**config.mk**
```make
export PLATFORM = ihp-sg13g2
export DESIGN_NAME = cell_cache
export DESIGN_NICKNAME = d
export VERILOG_FILES = /design/src/rtl/cell_cache.sv
export SDC_FILE = /design/constraint.sdc
export NUM_CORES = 1
export LEC_CHECK = 0
export BUFFER_PORTS_ARGS = -buffer_cell sg13g2_buf_4
export CORE_MARGIN = 20
export CORE_UTILIZATION = 35
export CTS_BUF_LIST = sg13g2_buf_16
export DETAILED_ROUTE_END_ITERATION = 8
export PLACE_DENSITY_LB_ADDON = 0.12
export SLEW_MARGIN = 5
export SYNTH_ARGS = -nofsm -noshare
export SYNTH_HDL_FRONTEND = slang
export SYNTH_SLANG_ARGS = --single-unit
```
**constraint.sdc**
```tcl
create_clock -name clk -period 3.4 [get_ports clk]
set_input_delay 0.51 -clock clk [delete_from_list [all_inputs] [get_ports clk]]
set_output_delay 0.51 -clock clk [all_outputs]
set_load 0.03 [all_outputs]
```
**src/rtl/cell_cache.sv**
```systemverilog
// Per-core write-back, lockable tape-cell cache over the shared tape memory.
// Lookups resolve combinationally; misses, evictions and drains run one at a time on the memory port.
module cell_cache #(
    parameter int NENTRIES = 4,
    parameter int ADDR_W   = 16,
    parameter int DATA_W   = 16
) (
    input  logic              clk,
    input  logic              rst,
    input  logic              rd_valid,
    input  logic [ADDR_W-1:0] rd_addr,
    input  logic              rd_lock,
    input  logic              flush,
    output logic              rd_hit,
    output logic [DATA_W-1:0] rd_data,
    output logic              stall,
    input  logic              wr_en,
    input  logic [ADDR_W-1:0] wr_addr,
    input  logic [DATA_W-1:0] wr_data,
    output logic              mem_req,
    output logic              mem_we,
    output logic [ADDR_W-1:0] mem_addr,
    output logic [DATA_W-1:0] mem_wdata,
    input  logic              mem_gnt,
    input  logic              mem_rvalid,
    input  logic [DATA_W-1:0] mem_rdata,
    input  logic              drain,
    output logic              drain_done
);
    localparam int IDX_W = (NENTRIES > 1) ? $clog2(NENTRIES) : 1;

    typedef enum logic [2:0] {IDLE, EVICT, FILL, WAIT, DRAIN} state_t;
    state_t state;

    logic [NENTRIES-1:0] valid, pending, locked, dirty;
    logic [ADDR_W-1:0]   tag  [NENTRIES];
    logic [DATA_W-1:0]   data [NENTRIES];
    logic [IDX_W-1:0]    rr, vic;
    logic [ADDR_W-1:0]   fill_addr;
    logic                drain_pend;

    logic                lookup, hit_ok, match_found;
    logic [IDX_W-1:0]    match_idx;
    logic                victim_found;
    logic [IDX_W-1:0]    victim_idx, probe;
    logic                wr_found;
    logic [IDX_W-1:0]    wr_idx;
    logic                drain_found;
    logic [IDX_W-1:0]    drain_idx;
    logic                go_drain, miss_latch;

    // A pending entry already owns its new tag, so a repeat lookup stalls instead of re-missing.
    always_comb begin
        match_found = 1'b0;
        match_idx   = '0;
        wr_found    = 1'b0;
        wr_idx      = '0;
        drain_found = 1'b0;
        drain_idx   = '0;
        for (int unsigned i = 0; i < NENTRIES; i++) begin
            if (!match_found && (valid[i] || pending[i]) && tag[i] == rd_addr) begin
                match_found = 1'b1;
                match_idx   = IDX_W'(i);
            end
            if (!wr_found && valid[i] && locked[i] && tag[i] == wr_addr) begin
                wr_found = 1'b1;
                wr_idx   = IDX_W'(i);
            end
            if (!drain_found && valid[i] && dirty[i]) begin
                drain_found = 1'b1;
                drain_idx   = IDX_W'(i);
            end
        end
        lookup  = rd_valid && !flush;
        hit_ok  = match_found && valid[match_idx] && !locked[match_idx] && !pending[match_idx];
        rd_hit  = lookup && hit_ok;
        rd_data = rd_hit ? data[match_idx] : '0;
        stall   = lookup && !hit_ok;
    end

    always_comb begin
        victim_found = 1'b0;
        victim_idx   = '0;
        probe        = '0;
        for (int unsigned k = 0; k < NENTRIES; k++) begin
            probe = rr + IDX_W'(k);
            if (!victim_found && !pending[probe] && (!valid[probe] || !locked[probe])) begin
                victim_found = 1'b1;
                victim_idx   = probe;
            end
        end
        go_drain   = drain || drain_pend;
        miss_latch = (state == IDLE) && !go_drain && lookup && !match_found && victim_found;
    end

    always_ff @(posedge clk) begin
        if (rst) begin
            state      <= IDLE;
            valid      <= '0;
            pending    <= '0;
            locked     <= '0;
            dirty      <= '0;
            rr         <= '0;
            vic        <= '0;
            fill_addr  <= '0;
            drain_pend <= 1'b0;
            mem_req    <= 1'b0;
            mem_we     <= 1'b0;
            mem_addr   <= '0;
            mem_wdata  <= '0;
            drain_done <= 1'b0;
        end else begin
            drain_done <= 1'b0;
            if (drain && (state == EVICT || state == FILL || state == WAIT))
                drain_pend <= 1'b1;
            if (rd_hit && rd_lock)
                locked[match_idx] <= 1'b1;
            if (wr_en && wr_found) begin
                data[wr_idx]   <= wr_data;
                locked[wr_idx] <= 1'b0;
                dirty[wr_idx]  <= 1'b1;
            end
            case (state)
                IDLE: begin
                    if (go_drain) begin
                        drain_pend <= 1'b0;
                        state      <= DRAIN;
                    end else if (miss_latch) begin
                        vic                 <= victim_idx;
                        rr                  <= victim_idx + IDX_W'(1);
                        fill_addr           <= rd_addr;
                        tag[victim_idx]     <= rd_addr;
                        valid[victim_idx]   <= 1'b0;
                        pending[victim_idx] <= 1'b1;
                        mem_req             <= 1'b1;
                        if (valid[victim_idx] && dirty[victim_idx]) begin
                            mem_we    <= 1'b1;
                            mem_addr  <= tag[victim_idx];
                            mem_wdata <= data[victim_idx];
                            state     <= EVICT;
                        end else begin
                            mem_we   <= 1'b0;
                            mem_addr <= rd_addr;
                            state    <= FILL;
                        end
                    end
                end
                EVICT: begin
                    if (mem_gnt) begin
                        dirty[vic] <= 1'b0;
                        mem_we     <= 1'b0;
                        mem_addr   <= fill_addr;
                        state      <= FILL;
                    end
                end
                FILL: begin
                    if (mem_gnt) begin
                        mem_req <= 1'b0;
                        state   <= WAIT;
                    end
                end
                WAIT: begin
                    if (mem_rvalid) begin
                        data[vic]    <= mem_rdata;
                        valid[vic]   <= 1'b1;
                        pending[vic] <= 1'b0;
                        dirty[vic]   <= 1'b0;
                        locked[vic]  <= 1'b0;
                        state        <= IDLE;
                    end
                end
                DRAIN: begin
                    // Dirty clears at issue so a writeback landing mid-request re-dirties the entry.
                    if (mem_req) begin
                        if (mem_gnt) begin
                            mem_req <= 1'b0;
                            mem_we  <= 1'b0;
                        end
                    end else if (!drain_found) begin
                        drain_done <= 1'b1;
                        state      <= IDLE;
                    end else if (!locked[drain_idx]) begin
                        mem_req          <= 1'b1;
                        mem_we           <= 1'b1;
                        mem_addr         <= tag[drain_idx];
                        mem_wdata        <= data[drain_idx];
                        dirty[drain_idx] <= 1'b0;
                    end
                end
                default: state <= IDLE;
            endcase
        end
    end
endmodule

```
**ihp-sg13g2_excerpts/config.mk**
```make
# Excerpt of ihp-sg13g2/config.mk
# A value set with ?= is a default, which the design's own settings replace.
export DONT_USE_CELLS += \
sg13g2_lgcp_1 \
sg13g2_sighold \
sg13g2_slgcp_1 \
sg13g2_dfrbp_2
export CORE_MARGIN ?= 17.5
export PLACE_DENSITY ?= 0.65
export MIN_ROUTING_LAYER    ?= Metal2
export MAX_ROUTING_LAYER    ?= Metal5
```
**ihp-sg13g2_excerpts/tech.lef**
```lef
# Excerpt of ihp-sg13g2/lef/sg13g2_tech.lef
LAYER Metal1
  TYPE ROUTING ;
  DIRECTION HORIZONTAL ;
  PITCH 0.42 ;
  WIDTH 0.16 ;
END Metal1
LAYER Metal2
  TYPE ROUTING ;
  DIRECTION VERTICAL ;
  PITCH 0.48 ;
  WIDTH 0.20 ;
END Metal2
LAYER Metal3
  TYPE ROUTING ;
  DIRECTION HORIZONTAL ;
  PITCH 0.42 ;
  WIDTH 0.20 ;
END Metal3
LAYER Metal4
  TYPE ROUTING ;
  DIRECTION VERTICAL ;
  PITCH 0.48 ;
  WIDTH 0.20 ;
END Metal4
LAYER Metal5
  TYPE ROUTING ;
  DIRECTION HORIZONTAL ;
  PITCH 0.42 ;
  WIDTH 0.20 ;
END Metal5
# Excerpt of ihp-sg13g2/lef/sg13g2_stdcell.lef
SITE CoreSite
  CLASS CORE ;
  SIZE 0.48 BY 3.78 ;
END CoreSite
```
**ihp-sg13g2_excerpts/setRC.tcl**
```tcl
# Excerpt of ihp-sg13g2/setRC.tcl
# kohm/um and pF/um, for estimates until the routed wires are extracted.
set_layer_rc -layer Metal2 -resistance 2.53519E-03 -capacitance 1.69121E-04
set_layer_rc -layer Metal3 -resistance 1.54329E-03 -capacitance 1.82832E-04
set_layer_rc -layer Metal4 -resistance 6.31424E-04 -capacitance 1.66454E-04
set_layer_rc -layer Metal5 -resistance 6.84051E-04 -capacitance 8.57431E-05
set_wire_rc -signal -resistance 2.07259E-03 -capacitance 1.73072E-04
set_wire_rc -clock -resistance 2.48603E-03 -capacitance 1.44812E-04
```
**ihp-sg13g2_excerpts/cells.lib**
```liberty
/* Parts of the Liberty data used for synthesis and timing (excerpt, values as in the source). It
   holds, for a selection of cell families, the type with the most instances after synthesis (run
   1). Some cells of the worst setup path after synthesis (run 1) are included. Delay tables are
   given for some arcs of that path. Of an arc's conditions, only those that set its delay on the
   path are kept. Other cells, attributes and tables are omitted. */
/* ihp-sg13g2/lib/sg13g2_stdcell_typ_1p20V_25C.lib */
library (sg13g2_stdcell_typ_1p20V_25C) {
  delay_model : table_lookup;
  capacitive_load_unit (1,pf);
  leakage_power_unit : "1pW";
  time_unit : "1ns";
  voltage_unit : "1V";
  nom_temperature : 25;
  nom_voltage : 1.2;
  operating_conditions (sg13g2_stdcell_typ_1p20V_25C) {
    process : 1;
    temperature : 25;
    voltage : 1.2;
  }
  lu_table_template (TIMING_DELAY_7x7ds1) {
    variable_1 : input_net_transition;
    variable_2 : total_output_net_capacitance;
  }
  cell (sg13g2_a21oi_1) {
    area : 9.072;
    cell_leakage_power : 114.477;
    pin (Y) {
      direction : "output";
      function : "!((A1*A2)+B1)";
      max_capacitance : 0.3;
    }
    pin (A1) {
      direction : "input";
      capacitance : 0.00301392;
    }
    pin (A2) {
      direction : "input";
      capacitance : 0.00304949;
    }
    pin (B1) {
      direction : "input";
      capacitance : 0.00287829;
    }
  }
  cell (sg13g2_buf_8) {
    area : 23.5872;
    pin (X) {
      direction : "output";
      function : "A";
      max_capacitance : 2.4;
      timing () {
        related_pin : "A";
        timing_sense : positive_unate;
        timing_type : combinational;
        cell_rise (TIMING_DELAY_7x7ds1) {
          index_1 ("0.0186, 0.0966, 0.174, 0.3294, 0.6408, 1.263, 2.5074");
          index_2 ("0.001, 0.1872, 0.312, 0.5184, 0.864, 1.44, 2.4");
          values ( \
            "0.0558704, 0.128711, 0.172578, 0.244419, 0.365035, 0.565099, 0.898737", \
            "0.0936785, 0.167695, 0.211413, 0.283443, 0.403843, 0.604508, 0.938082", \
            "0.118276, 0.194256, 0.23788, 0.309986, 0.430223, 0.630608, 0.964049", \
            "0.153844, 0.234287, 0.277558, 0.348997, 0.468887, 0.668695, 1.00243", \
            "0.202884, 0.292883, 0.335451, 0.406911, 0.526009, 0.725633, 1.05896", \
            "0.269509, 0.377137, 0.419155, 0.489546, 0.608051, 0.806617, 1.13888", \
            "0.359444, 0.487487, 0.536873, 0.606497, 0.725066, 0.923544, 1.25452" \
          );
        }
      }
    }
    pin (A) {
      direction : "input";
      capacitance : 0.00856578;
    }
  }
  cell (sg13g2_dfrbpq_1) {
    area : 48.9888;
    cell_leakage_power : 510.516;
    pin (Q) {
      direction : "output";
      function : "IQ";
      max_capacitance : 0.3;
    }
    pin (CLK) {
      direction : "input";
      capacitance : 0.00276968;
    }
    pin (D) {
      direction : "input";
      capacitance : 0.00141962;
    }
    pin (RESET_B) {
      direction : "input";
      capacitance : 0.00508666;
    }
    ff (IQ,IQN) {
      clear : "RESET_B'";
      clocked_on : "CLK";
      next_state : "D";
    }
  }
  cell (sg13g2_mux2_1) {
    area : 18.144;
    cell_leakage_power : 246.339;
    pin (X) {
      direction : "output";
      function : "(!S*A0)+(S*A1)";
      max_capacitance : 0.3;
    }
    pin (A0) {
      direction : "input";
      capacitance : 0.00278055;
    }
    pin (A1) {
      direction : "input";
      capacitance : 0.00288461;
    }
    pin (S) {
      direction : "input";
      capacitance : 0.00505031;
    }
  }
  cell (sg13g2_mux2_2) {
    area : 19.9584;
    pin (X) {
      direction : "output";
      function : "(!S*A0)+(S*A1)";
      max_capacitance : 0.6;
      timing () {
        related_pin : "S";
        timing_sense : negative_unate;
        timing_type : combinational;
        when : "(A0 * !A1)";
        cell_fall (TIMING_DELAY_7x7ds1) {
          index_1 ("0.0186, 0.0966, 0.174, 0.3294, 0.6408, 1.263, 2.5074");
          index_2 ("0.001, 0.0468, 0.078, 0.1296, 0.216, 0.36, 0.6");
          values ( \
            "0.15996, 0.238554, 0.27659, 0.335951, 0.43254, 0.592519, 0.858846", \
            "0.193317, 0.272163, 0.310003, 0.369416, 0.466192, 0.626262, 0.892759", \
            "0.214624, 0.293276, 0.331283, 0.390525, 0.48729, 0.647503, 0.913652", \
            "0.245266, 0.323874, 0.36169, 0.42102, 0.517797, 0.677954, 0.944068", \
            "0.28999, 0.36845, 0.406695, 0.465923, 0.56268, 0.722743, 0.98889", \
            "0.352524, 0.431608, 0.469421, 0.528779, 0.62552, 0.785975, 1.05203", \
            "0.437078, 0.517357, 0.555379, 0.61486, 0.71183, 0.872073, 1.13843" \
          );
        }
      }
    }
    pin (A0) {
      direction : "input";
      capacitance : 0.00277208;
    }
    pin (A1) {
      direction : "input";
      capacitance : 0.00287527;
    }
    pin (S) {
      direction : "input";
      capacitance : 0.00504218;
    }
  }
  cell (sg13g2_nand2_1) {
    area : 7.2576;
    cell_leakage_power : 81.2456;
    pin (Y) {
      direction : "output";
      function : "!(A*B)";
      max_capacitance : 0.3;
    }
    pin (A) {
      direction : "input";
      capacitance : 0.00288593;
    }
    pin (B) {
      direction : "input";
      capacitance : 0.00297812;
    }
  }
  cell (sg13g2_nand2_2) {
    area : 10.8864;
    pin (Y) {
      direction : "output";
      function : "!(A*B)";
      max_capacitance : 0.6;
      timing () {
        related_pin : "B";
        timing_sense : negative_unate;
        timing_type : combinational;
        cell_fall (TIMING_DELAY_7x7ds1) {
          index_1 ("0.0186, 0.0966, 0.174, 0.3294, 0.6408, 1.263, 2.5074");
          index_2 ("0.001, 0.0468, 0.078, 0.1296, 0.216, 0.36, 0.6");
          values ( \
            "0.0335398, 0.133185, 0.199677, 0.309473, 0.493418, 0.799786, 1.31017", \
            "0.0573555, 0.170153, 0.237361, 0.347459, 0.53152, 0.838136, 1.34871", \
            "0.0707263, 0.201703, 0.271956, 0.383336, 0.567648, 0.874229, 1.38559", \
            "0.0874377, 0.253501, 0.332187, 0.450887, 0.638709, 0.946017, 1.45676", \
            "0.109149, 0.33448, 0.431088, 0.567201, 0.771483, 1.08904, 1.60204", \
            "0.141235, 0.454795, 0.580609, 0.752435, 0.993675, 1.34648, 1.8855", \
            "0.190172, 0.620193, 0.797667, 1.02807, 1.33693, 1.76615, 2.37824" \
          );
        }
      }
    }
    pin (A) {
      direction : "input";
      capacitance : 0.00559162;
    }
    pin (B) {
      direction : "input";
      capacitance : 0.00571313;
    }
  }
  cell (sg13g2_nor2_1) {
    area : 7.2576;
    cell_leakage_power : 82.9235;
    pin (Y) {
      direction : "output";
      function : "!(A+B)";
      max_capacitance : 0.3;
    }
    pin (A) {
      direction : "input";
      capacitance : 0.00304068;
    }
    pin (B) {
      direction : "input";
      capacitance : 0.00291906;
    }
  }
}
```
==> Cells and area after synthesis (run 1), for the excerpt's cell types <==
{ "synth_cells_by_type": {"columns": ["lib_cell", "n", "area_um2"], "rows": [
  ["mux2_1", 210, 3810.2],
  ["dfrbpq_1", 203, 9944.7],
  ["nor2_1", 142, 1030.6],
  ["a21oi_1", 133, 1206.6],
  ["nand2_1", 124, 899.9],
  ["buf_8", 42, 990.7],
  ["nand2_2", 3, 32.7],
  ["mux2_2", 1, 20.0],
  ["other types (34)", 791, 9335.5],
  ["all cells", 1649, 27270.8]
]} }

==> Cell delays on the worst setup path before layout (run 1) <==
Ideal clock, no wire load.
{ "synth_path_start": {"kind": "input to output", "input_arrival_ns": 0.5100} }
{ "synth_arcs": {"columns": ["lib_cell", "arc", "edge_in_out", "input_transition_ns", "load_pF", "arc_delay_ns", "t_out_ns"], "rows": [
  ["buf_8", "A->X", "rise->rise", 0.0000, 0.0401, 0.0621, 0.5721],
  ["xnor2_1", "A->Y", "rise->rise", 0.0325, 0.0031, 0.0849, 0.6570],
  ["nand4_1", "D->Y", "rise->fall", 0.0590, 0.0087, 0.1579, 0.8148],
  ["nor3_1", "B->Y", "fall->rise", 0.1349, 0.0060, 0.1502, 0.9651],
  ["nand2_2", "B->Y", "rise->fall", 0.1280, 0.0102, 0.0869, 1.0520],
  ["a221oi_1", "B1->Y", "fall->rise", 0.0538, 0.0087, 0.1770, 1.2291],
  ["buf_8", "A->X", "rise->rise", 0.1772, 0.0439, 0.1365, 1.3656],
  ["mux2_2", "S->X", "rise->fall", 0.0418, 0.0060, 0.1785, 1.5441],
  ["a221oi_1", "A1->Y", "fall->rise", 0.0415, 0.0090, 0.1865, 1.7306],
  ["nand2_2", "B->Y", "rise->fall", 0.1814, 0.0084, 0.0930, 1.8236],
  ["buf_8", "A->X", "fall->fall", 0.0555, 0.0397, 0.0944, 1.9180],
  ["nor2b_1", "A->Y", "fall->rise", 0.0314, 0.0300, 0.2120, 2.1300]
]} }
{ "synth_path_end": {"arrival_time_ns": 2.1300, "required_ns": 2.8900, "slack_ns": 0.7600} }

==> results.md, run 1 <==
- Number of global-route vias before repair: around 13k
- Hold EP: mem_addr[7]$_SDFFE_PP0P_
- Worst min path class: reg2reg
- Power Dens Cells: approximately 270 mW/mm^2
- Htree depth: 2
- Largest net degree at the start of global routing: 9
- CP Max Fanout: 8
- Clock tree root buffer cell: buf_16
- Total Die Area: 0.1019 mm^2
- Routed vias: around 12k
- Placer Congestion: about 0.53
- Final setup violation count: 0
- Postcts setup bufs: 0
- Ports: about 130
- Die width: around 320 um
- Outcome: finished clean
- Post-route antenna net violation count: 0
- Avg Cell Area, Syn: 16.54 um^2
- Core area: ~0.077 mm^2
- Yosys top cell by area: dfrbpq_1
- Clock sinks: 203
- FF-to-FF setup slack: around 0.83 ns
- First-pass GRT wire length: between 100,000 and 150,000 um
- Slew headroom: a little over two thirds
- Max Freq: around 310 MHz
- Main synth FF type: dfrbpq_1
- DR iter-0 viols: 520
- CP Launch Type: input port
- Drt total wl: 68,940 um
- Seq/Total Area, Yosys: approximately 36%
- Final HPWL DP: approximately 55,000 um
- Clock buffer count from CTS: 31
- Kind of critical path: in2out
- Drt pass-1 iters: 5
- Worst r2r path cells: 11
- RR Startpoint: valid[0]$_SDFFE_PP0P_
- Netlist cell types: 42
- Max rail drop VDD: around 0.007 V
- Final setup TNS: 0 ns
- WP data arrival: ~2.7 ns
- Vias per cell: between 6 and 7
- Post-route cell area: 0.03012 mm^2
- Layout cell share with drive strength beyond 1: about an eighth
- Critical Path RT: 2.89 ns
- Count of final hold-check violations: 0
- #FFs+latches synth: 203
- Hold path start: mem_addr[7]$_SDFFE_PP0P_
- Tot Pwr: just over 8 mW
- Clk_skew: ~0.017 ns
- Final Cycle Share: roughly 94%
- Cell Area, Synth: roughly 0.027 mm^2
- Drt wl/cell: between 30 and 40 um
- Placed Area: 0.02858 mm^2
- Top post-synthesis cells by area: dfrbpq_1 36%, mux2_1 14%, a21oi_1 4.4%, nor2_1 3.8%, xnor2_1 3.8%
- Hold Path Depth: 2
- Setup slack after layout: 0.2163 ns
- Max Cap Viol: 0
- Nets: about 2k
- # Taps: 0
- Worst slack at placement: around 0.22 ns
- Number of fillers in the final layout: 4,891
- YS warnings: 1
- Lkg Pwr: a little over 3000 nW
- Cts hold-fix bufs: 0
- Rows: 73
- Worst r2r dst: mem_addr[14]$_SDFFE_PP0P_
- Mapped Cells: between 1.5k and 2k
- Worst skew pair latency: between 0.2 and 0.3 ns
- CTS tree: done
- Area Growth Syn to Fin: 10.45%
- Post-cts sizing count: 0
- Critical path endpoint category: output pin
- Metal4 WL: approximately 1400 um
- Overflow after GRT: 0
- Post-synth top cells: 210 x mux2_1, 203 x dfrbpq_1, 142 x nor2_1, 133 x a21oi_1, 124 x nand2_1
- DRC Markers: 0
- Least-Margin Pin Slew: 0.7408 ns
- Die Height: about 320 um
- Most common cell in the netlist: mux2_1
- Hold Slack: ~0.31 ns
- Max-fanout violation count: 0
- Unrepaired setup endpoints after global routing: false
- Starting Density: roughly 35%
- Metal3 wire len: between 30,000 and 40,000 um
- Antenna cell count: 0
- Number of port buffers: roughly 130
- DRT Metal2 WL: 31,840 um
- Max Buffers Root-to-Sink: 3
- Post-synth top area share: 36.47%
- Final Critical Period: 3.184 ns
- Max Slew Vio Count: 0
- GRT Overall Usage: under 10%
- Initial antenna violation count: 0
- Reg clk slew, reported paths: approximately 0.03 ns
[placed cells by master (no fill, tap or decap), types with 17 or more instances in the layout]
master	n
xnor2_1	71
nor2b_1	54
inv_1	51
buf_1	134
o21ai_1	46
a221oi_1	27
nor3_1	51
nor2_1	142
nand2_1	124
dfrbpq_1	203
nand4_1	24
nor4_1	17
a21oi_1	133
buf_16	34
tiehi	203
xor2_1	58
nand3_1	30
mux4_1	17
mux2_1	210
a22oi_1	38
buf_4	132
[registers in the layout, indices dropped and copies added, names as in the netlist, 16 cells and up]
signal	count
fill_addr	16
data	64
tag	64
mem_wdata	16
mem_addr	16
[logic make-up (layout without fill, tap and decap cells)]
| logic type | count (synthesis) | in the layout | synth area share (%) |
|---|---|---|---|
| compound gates | 263 | 263 | 9.895 |
| xor+xnor | 129 | 129 | 6.866 |
| buf+inv | 292 | 370 | 12.90 |
| flops | 203 | 203 | 36.47 |
| mux | 228 | 228 | 16.42 |
| other cells | 1 | 203 | 0.02661 |
| simple gates | 533 | 533 | 17.42 |
[stage by stage]
stage,utilization (%),instances
after detailed placement,37.14,1895
after global placement,37.14,1895
after floorplan,-,1851
after CTS,39.14,1929
final,39.14,1929
after global routing,39.14,1929
[area by class of cell]
| cell class | instances | area [um^2] | share of cell area, % |
|---|---|---|---|
| multi-input cells | 1153 | 13800 | 45.82 |
| clock buffers | 34 | 1542 | 5.120 |
| tie cells | 203 | 1473 | 4.891 |
| repair buffers | 281 | 3054 | 10.14 |
| flip-flops and latches | 203 | 9945 | 33.01 |
| inverters | 55 | 306.6 | 1.018 |
[report_power, final]
part / switching, mW / internal [mW]
Clock: 0.795 / 1.45
Combinational: 0.970 / 0.890
Sequential: 0.266 / 3.71
[metal layers]
metal / GRT usage [%] / share of wire [%] / up-vias
Metal4: 0.05016 / 2.0 / 8
Metal2: 18.51 / 46 / 5520
Metal1: - / - / 6140
Metal5: 0.02678 / 0.20 / -
Metal3: 16.59 / 52 / 224
[worst max-delay path, stage by stage]
cell and delay (ns):
buf_4 0.08, buf_1 0.12, xor2_1 0.12, nor3_1 0.15, nand3_1 0.26, a221oi_1 0.28, buf_1 0.18, buf_1 0.26
buf_1 0.30, mux2_1 0.23, nor2b_2 0.09, buf_4 0.09
[how the worst max path moves through the flow]
stage	from	end	slack (ns)	cells past startpoint
detailed placement	rd_addr[3]	rd_data[9]	0.22	12
global route	rd_addr[3]	rd_data[10]	0.07	13
global placement	rd_addr[3]	rd_data[10]	0.26	13
finish	rd_addr[3]	rd_data[11]	0.22	12
floorplan	rd_addr[4]	rd_data[0]	0.76	12
CTS	rd_addr[3]	rd_data[9]	0.20	12
(Power assumes the default switching activity.)
==> run 2: changes to the inputs <==
Settings changed: GPL_TIMING_DRIVEN from default to 0.
Clock period 3.4 ns to 3.8 ns, I/O delays scaled along.
==> results.md, run 2 (synthesis results as in run 1) <==
- Worst skew pair latency: roughly 0.27 ns
- Die Height: 319.1 um
- Clk_skew: 0.009207 ns
- Metal3 wire len: 40,290 um
- Final HPWL DP: approximately 65,000 um
- Clock tree root buffer cell: buf_16
- Dpl cells: ~2.0k
- RR Startpoint: state[0]$_SDFFE_PP0P_
- Crit path launch: rd_addr[0]
- Critical path endpoint category: output pin
- Drt pass-1 iters: 4
- First-pass GRT wire length: between 100,000 and 150,000 um
- Critical Path RT: about 3.2 ns
- Metal4 WL: between 2000 and 3000 um
- Footprint of the multi-input gates: approximately 0.014 mm^2
- Antenna cell count: 0
- CTS tree: done
- CP Max Fanout: 8
- Ports: roughly 130
- Count of final hold-check violations: 0
- Clock sinks: 203
- Fin util: a little over two fifths
- DRC Markers: 0
- Placer Congestion: 0.5024
- Area Growth Syn to Fin: 18.83%
- Clock buffer count from CTS: 31
- Largest net degree at the start of global routing: 9
- Starting Density: 35.44%
- CP Launch Type: input port
- Number of fillers in the final layout: 4,783
- Final Cycle Share: around 100%
- Die width: 319.1 um
- Power Dens Cells: between 200 and 250 mW/mm^2
- Rows: 73
- Highest-count cells in the layout ignoring fill and taps: 210 x mux2_1, 203 x dfrbpq_1, 203 x tiehi, 154 x buf_1, 141 x nor2_1
- Overflow after GRT: 0
- Max Buffers Root-to-Sink: 3
- Kind of critical path: in2out
- Nets: between 2k and 2.5k
- Final Critical Period: around 3.7 ns
- Post-route antenna net violation count: 0
- Total Die Area: 0.1019 mm^2
- Final Instance Count excl. Fillers: 2,081
- Drt wl/cell: just under 40 um
- Vias per cell: 6.213
- Max Slew Vio Count: 0
- Final setup violation count: 0
- Cts hold-fix bufs: 0
- Core area: 0.07695 mm^2
- # Taps: 0
- Routed vias: roughly 13k
- GRT Overall Usage: between 10% and 20%
- Slew headroom: 79.40%
- Htree depth: 2
- Unrepaired setup endpoints after global routing: false
- Reg clk slew, reported paths: roughly 0.030 ns
- Least-Margin Pin Slew: 0.5166 ns
- Worst min path class: reg2reg
- Max-fanout violation count: 0
- Max Cap Viol: 0
- Number of port buffers: 91
- Hold path start: mem_wdata[4]$_SDFFE_PP0P_
- Layout cell share with drive strength beyond 1: between 10% and 20%
- Max rail drop VDD: 0.006216 V
- Outcome: finished clean
- Drt total wl: approximately 80,000 um
- WP data arrival: 3.14 ns
- Lkg Pwr: slightly below 3000 nW
- DRT Metal2 WL: between 30,000 and 40,000 um
- Sequential cell area: 0.009945 mm^2
- Number of global-route vias before repair: approximately 13k
- Max Freq: 269.3 MHz
- Commonest non-fill, non-tap cell in the layout: mux2_1
- Largest registers: data: 64 flops, tag: 64 flops
- Initial antenna violation count: 0
- DR iter-0 viols: roughly 660
==> run 2: cell count changes in the layout (fill, tap and decap cells not counted) <==
cell,previous run,this run
nor2_2,3,4
nor2_1,142,141
buf_16,34,44
buf_8,2,42
buf_1,134,154
buf_4,132,131
buf_2,13,96
==> run 2: critical path: stages <==
cell,delay (ns)
buf_8,0.05
buf_1,0.24
xnor2_1,0.16
nand4_1,0.16
nor2_2,0.10
nand3_1,0.12
buf_2,0.12
a221oi_1,0.20
buf_8,0.13
buf_2,0.17
mux2_2,0.22
a221oi_1,0.21
nand2_2,0.10
buf_8,0.11
buf_16,0.08
buf_2,0.16
nor2b_2,0.10
buf_4,0.13
==> run 2: worst paths after layout <==
check | cells past startpoint | slack (ns) | to
setup reg to reg | 15 | 1.07 | tag[0][10]$_DFFE_PP_
hold reg to reg | 2 | 0.30 | mem_wdata[4]$_SDFFE_PP0P_
hold / removal | 2 | 0.30 | mem_wdata[4]$_SDFFE_PP0P_
setup / recovery | 18 | 0.09 | rd_data[6]
==> run 2: per-layer routing <==
layer | share of wire (%) | track usage (%)
Metal3 | 50 | 18.51
Metal4 | 3.7 | 0.2132
Metal5 | 0.33 | 0.08367
Metal2 | 46 | 22.37
==> run 2: cell type report <==
class	instances	area share [%]
Sequential cell	203	30.69
Inverter	55	0.9462
Buffer	237	9.910
Multi-Input combinational cell	1153	42.60
Tie cell	203	4.546
Clock buffer	34	4.759
Timing Repair Buffer	196	6.551
==> run 2: stage by stage <==
step / area [um^2] / setup TNS, ns / hold WS, ns / worst slack (ns) / total power [mW]
2_1_floorplan: 28740 / 0 / 0.2797 / 1.040 / 4.977
3_3_place_gp: 30060 / 0 / 0.2960 / 0.5230 / 5.513
3_5_place_dp: 30800 / -1.886 / 0.2980 / -0.2540 / 5.588
4_1_cts: 32380 / 0 / 0.3056 / 0.03320 / 7.608
5_1_grt: 32410 / 0 / 0.3235 / 0.001476 / 7.898
6_report: 32410 / 0 / 0.3047 / 0.08694 / 7.619
==> run 2: timing repair <==
| action | CTS | global route |
|---|---|---|
| gates resized for setup | 3 | 12 |
| setup buffers | 2 | 1 |
| endpoints found under the hold margin | 0 | 0 |
| pin swaps | 2 | 1 |
| cloned | 0 | 0 |
| setup endpoints to repair | 12 | 12 |
==> run 2: where the power goes <==
part | internal, mW | switching, mW | total, mW
Clock | 1.30 | 0.706 | 2.01
Combinational | 1.07 | 1.15 | 2.22
Sequential | 3.31 | 0.0731 | 3.39
Total | 5.68 | 1.93 | 7.62
==> run 3: changes to the inputs <==
Settings changed: CELL_PAD_IN_SITES_DETAIL_PLACEMENT from default to 0, CELL_PAD_IN_SITES_GLOBAL_PLACEMENT from default to 1, HOLD_SLACK_MARGIN from default to 0.03.
Clock period 3.8 ns to 4.5 ns, I/O delays scaled along.
==> results.md, run 3 (synthesis results as in run 1) <==
- Outcome: finished clean
- Postcts setup bufs: 0
- Lkg Pwr: around 3000 nW
- Power Dens Cells: between 150 and 200 mW/mm^2
- Max Buffers Root-to-Sink: 3
- WP data arrival: approximately 3.6 ns
- FF-to-FF setup slack: 1.83 ns
- Count of final hold-check violations: 0
- Slew headroom: 79.01%
- Worst r2r path cells: 15
- Vias per cell: roughly 6
- Critical Path, Cell by Cell: buf_8 -> buf_1 -> xnor2_1 -> nand4_1 -> nor3_1 -> nand2_2 -> a221oi_1 -> buf_8 -> buf_2 -> mux2_2 -> a221oi_1 -> nand2_2 -> buf_8 -> buf_16 -> buf_1 -> nor2b_2 -> buf_4
- Critical path endpoint category: output pin
- Crit path buf inv count: 8
- Drt pass-1 iters: 5
- Max Slew Vio Count: 0
- Ports: between 100 and 150
- RR Startpoint: state[0]$_SDFFE_PP0P_
- Metal4 usage: less than 1%
- Htree depth: 2
- Hold path start: mem_wdata[4]$_SDFFE_PP0P_
- CP delay by family, top: buffers and inverters
- Starting Density: a little over a third
- Hold EP: mem_wdata[4]$_SDFFE_PP0P_
- GR Util Metal3: between 10% and 20%
- Commonest non-fill, non-tap cell in the layout: mux2_1
- Largest registers: data: 64 flops, tag: 64 flops
- Clk_skew: between 0.01 and 0.015 ns
- Number of port buffers: 91
- Worst r2r dst: tag[0][12]$_DFFE_PP_
- Unrepaired setup endpoints after global routing: false
- CP Max Fanout: 8
- CP Launch Type: input port
- Total Die Area: 0.1019 mm^2
- Placed Area: approximately 0.031 mm^2
- CP max stage cell: nand4_1
- Post-route antenna net violation count: 0
- Routed vias: 12.67k
- Die Height: 319.1 um
- Post-cts sizing count: 0
- GRT Max-Usage Layer: Metal2
- GRT Overall Usage: approximately a tenth
- Post-route cell area: 0.03234 mm^2
- Drt total wl: 82,510 um
- Cts hold-fix bufs: 0
- Layout cell share with drive strength beyond 1: 16.60%
- Final setup violation count: 0
- DR iter-0 viols: roughly 710
- Clock buffer count from CTS: 31
- Initial antenna violation count: 0
- Max-fanout violation count: 0
- Largest stage delay, worst path: about 0.28 ns
- Max Cap Viol: 0
- Cell repeated most along the worst path: buf_8
- Number of fillers in the final layout: roughly 4.8k
- Max Freq: 236.5 MHz
- Area Growth Syn to Fin: 18.59%
- Max rail drop VDD: 0.002931 V
- # Taps: 0
- Final Cycle Share: a little over nine tenths
- Least-Margin Pin Slew: 0.5262 ns
- Clock tree root buffer cell: buf_16
- Die width: about 320 um
- Clock sinks: roughly 200
- Nets: about 2.2k
- Critical Path RT: approximately 3.8 ns
- Rows: 73
- Final Critical Period: between 4 and 5 ns
- Largest net degree at the start of global routing: 9
- Worst skew pair latency: 0.27 ns
- First-pass GRT wire length: about 120,000 um
- Number of global-route vias before repair: 13.34k
- Antenna cell count: 0
- Final HPWL DP: ~66,000 um
- Final setup TNS: 0 ns
- Overflow after GRT: 0
- Worst min path class: reg2reg
- Drt wl/cell: 39.70 um
- Tot Pwr: around 6.5 mW
- Reg clk slew, reported paths: about 0.030 ns
- GR Util Metal2: between 20 and 25%
- Kind of critical path: in2out
- DRC Markers: 0
- Hold Path Depth: 2
- CTS tree: done
- Core area: 0.07695 mm^2
- Placer Congestion: 0.5071
- Highest-count cells in the layout ignoring fill and taps: 210 x mux2_1, 203 x dfrbpq_1, 203 x tiehi, 166 x buf_1, 142 x nor2_1
-- run 3: cell count changes in the layout (fill, tap and decap cells not counted), sizes merged --
cell	delta
buf	-3
-- run 3: worst max-delay path by stage --
stage          slack (ns)  cells after the start        from     endpoint
2_1_floorplan        1.53                     12  rd_addr[4]   rd_data[0]
3_3_place_gp         1.05                     13  rd_addr[7]  rd_data[14]
3_5_place_dp         0.13                     17  rd_addr[7]  rd_data[13]
4_1_cts              0.12                     17  rd_addr[7]  rd_data[13]
5_1_grt              0.07                     17  rd_addr[7]  rd_data[13]
6_report             0.27                     17  rd_addr[7]  rd_data[13]
-- run 3: layer usage --
layer	vias to the layer above	wire, um
Metal5	-	107
Metal4	9	2333
Metal3	323	42420
Metal2	5893	37640
Metal1	6448	-
-- run 3: per-stage QoR --
stage | cells | setup slack (ns) | hold slack [ns] | utilization [%]
floorplan | 1851 | 1.530 | 0.2797 | -
global placement | 1942 | 1.053 | 0.2927 | 39.06
detailed placement | 2044 | 0.1318 | 0.2987 | 40.02
CTS | 2078 | 0.1170 | 0.3068 | 42.03
global route | 2078 | 0.07007 | 0.3215 | 42.03
finish | 2078 | 0.2709 | 0.3040 | 42.03
-- run 3: area by class of cell --
type                            count  area (um^2)  area share (%)
Multi-Input combinational cell   1153        13800           42.67
Sequential cell                   203         9945           30.75
Buffer                            237         3211           9.929
Timing Repair Buffer              193         2063           6.378
Clock buffer                       34         1542           4.768
Tie cell                          203         1473           4.555
Inverter                           55        306.6          0.9481
-- run 3: report_power, final --
group / internal [mW] / switching (mW)
Clock: 1.10 / 0.605
Combinational: 0.899 / 0.988
Sequential: 2.80 / 0.0606
-- run 3: worst min-delay path, stage by stage (launching register included) --
cell	delay, ns
dfrbpq_1	0.17
nand2_1	0.03
a21oi_1	0.06
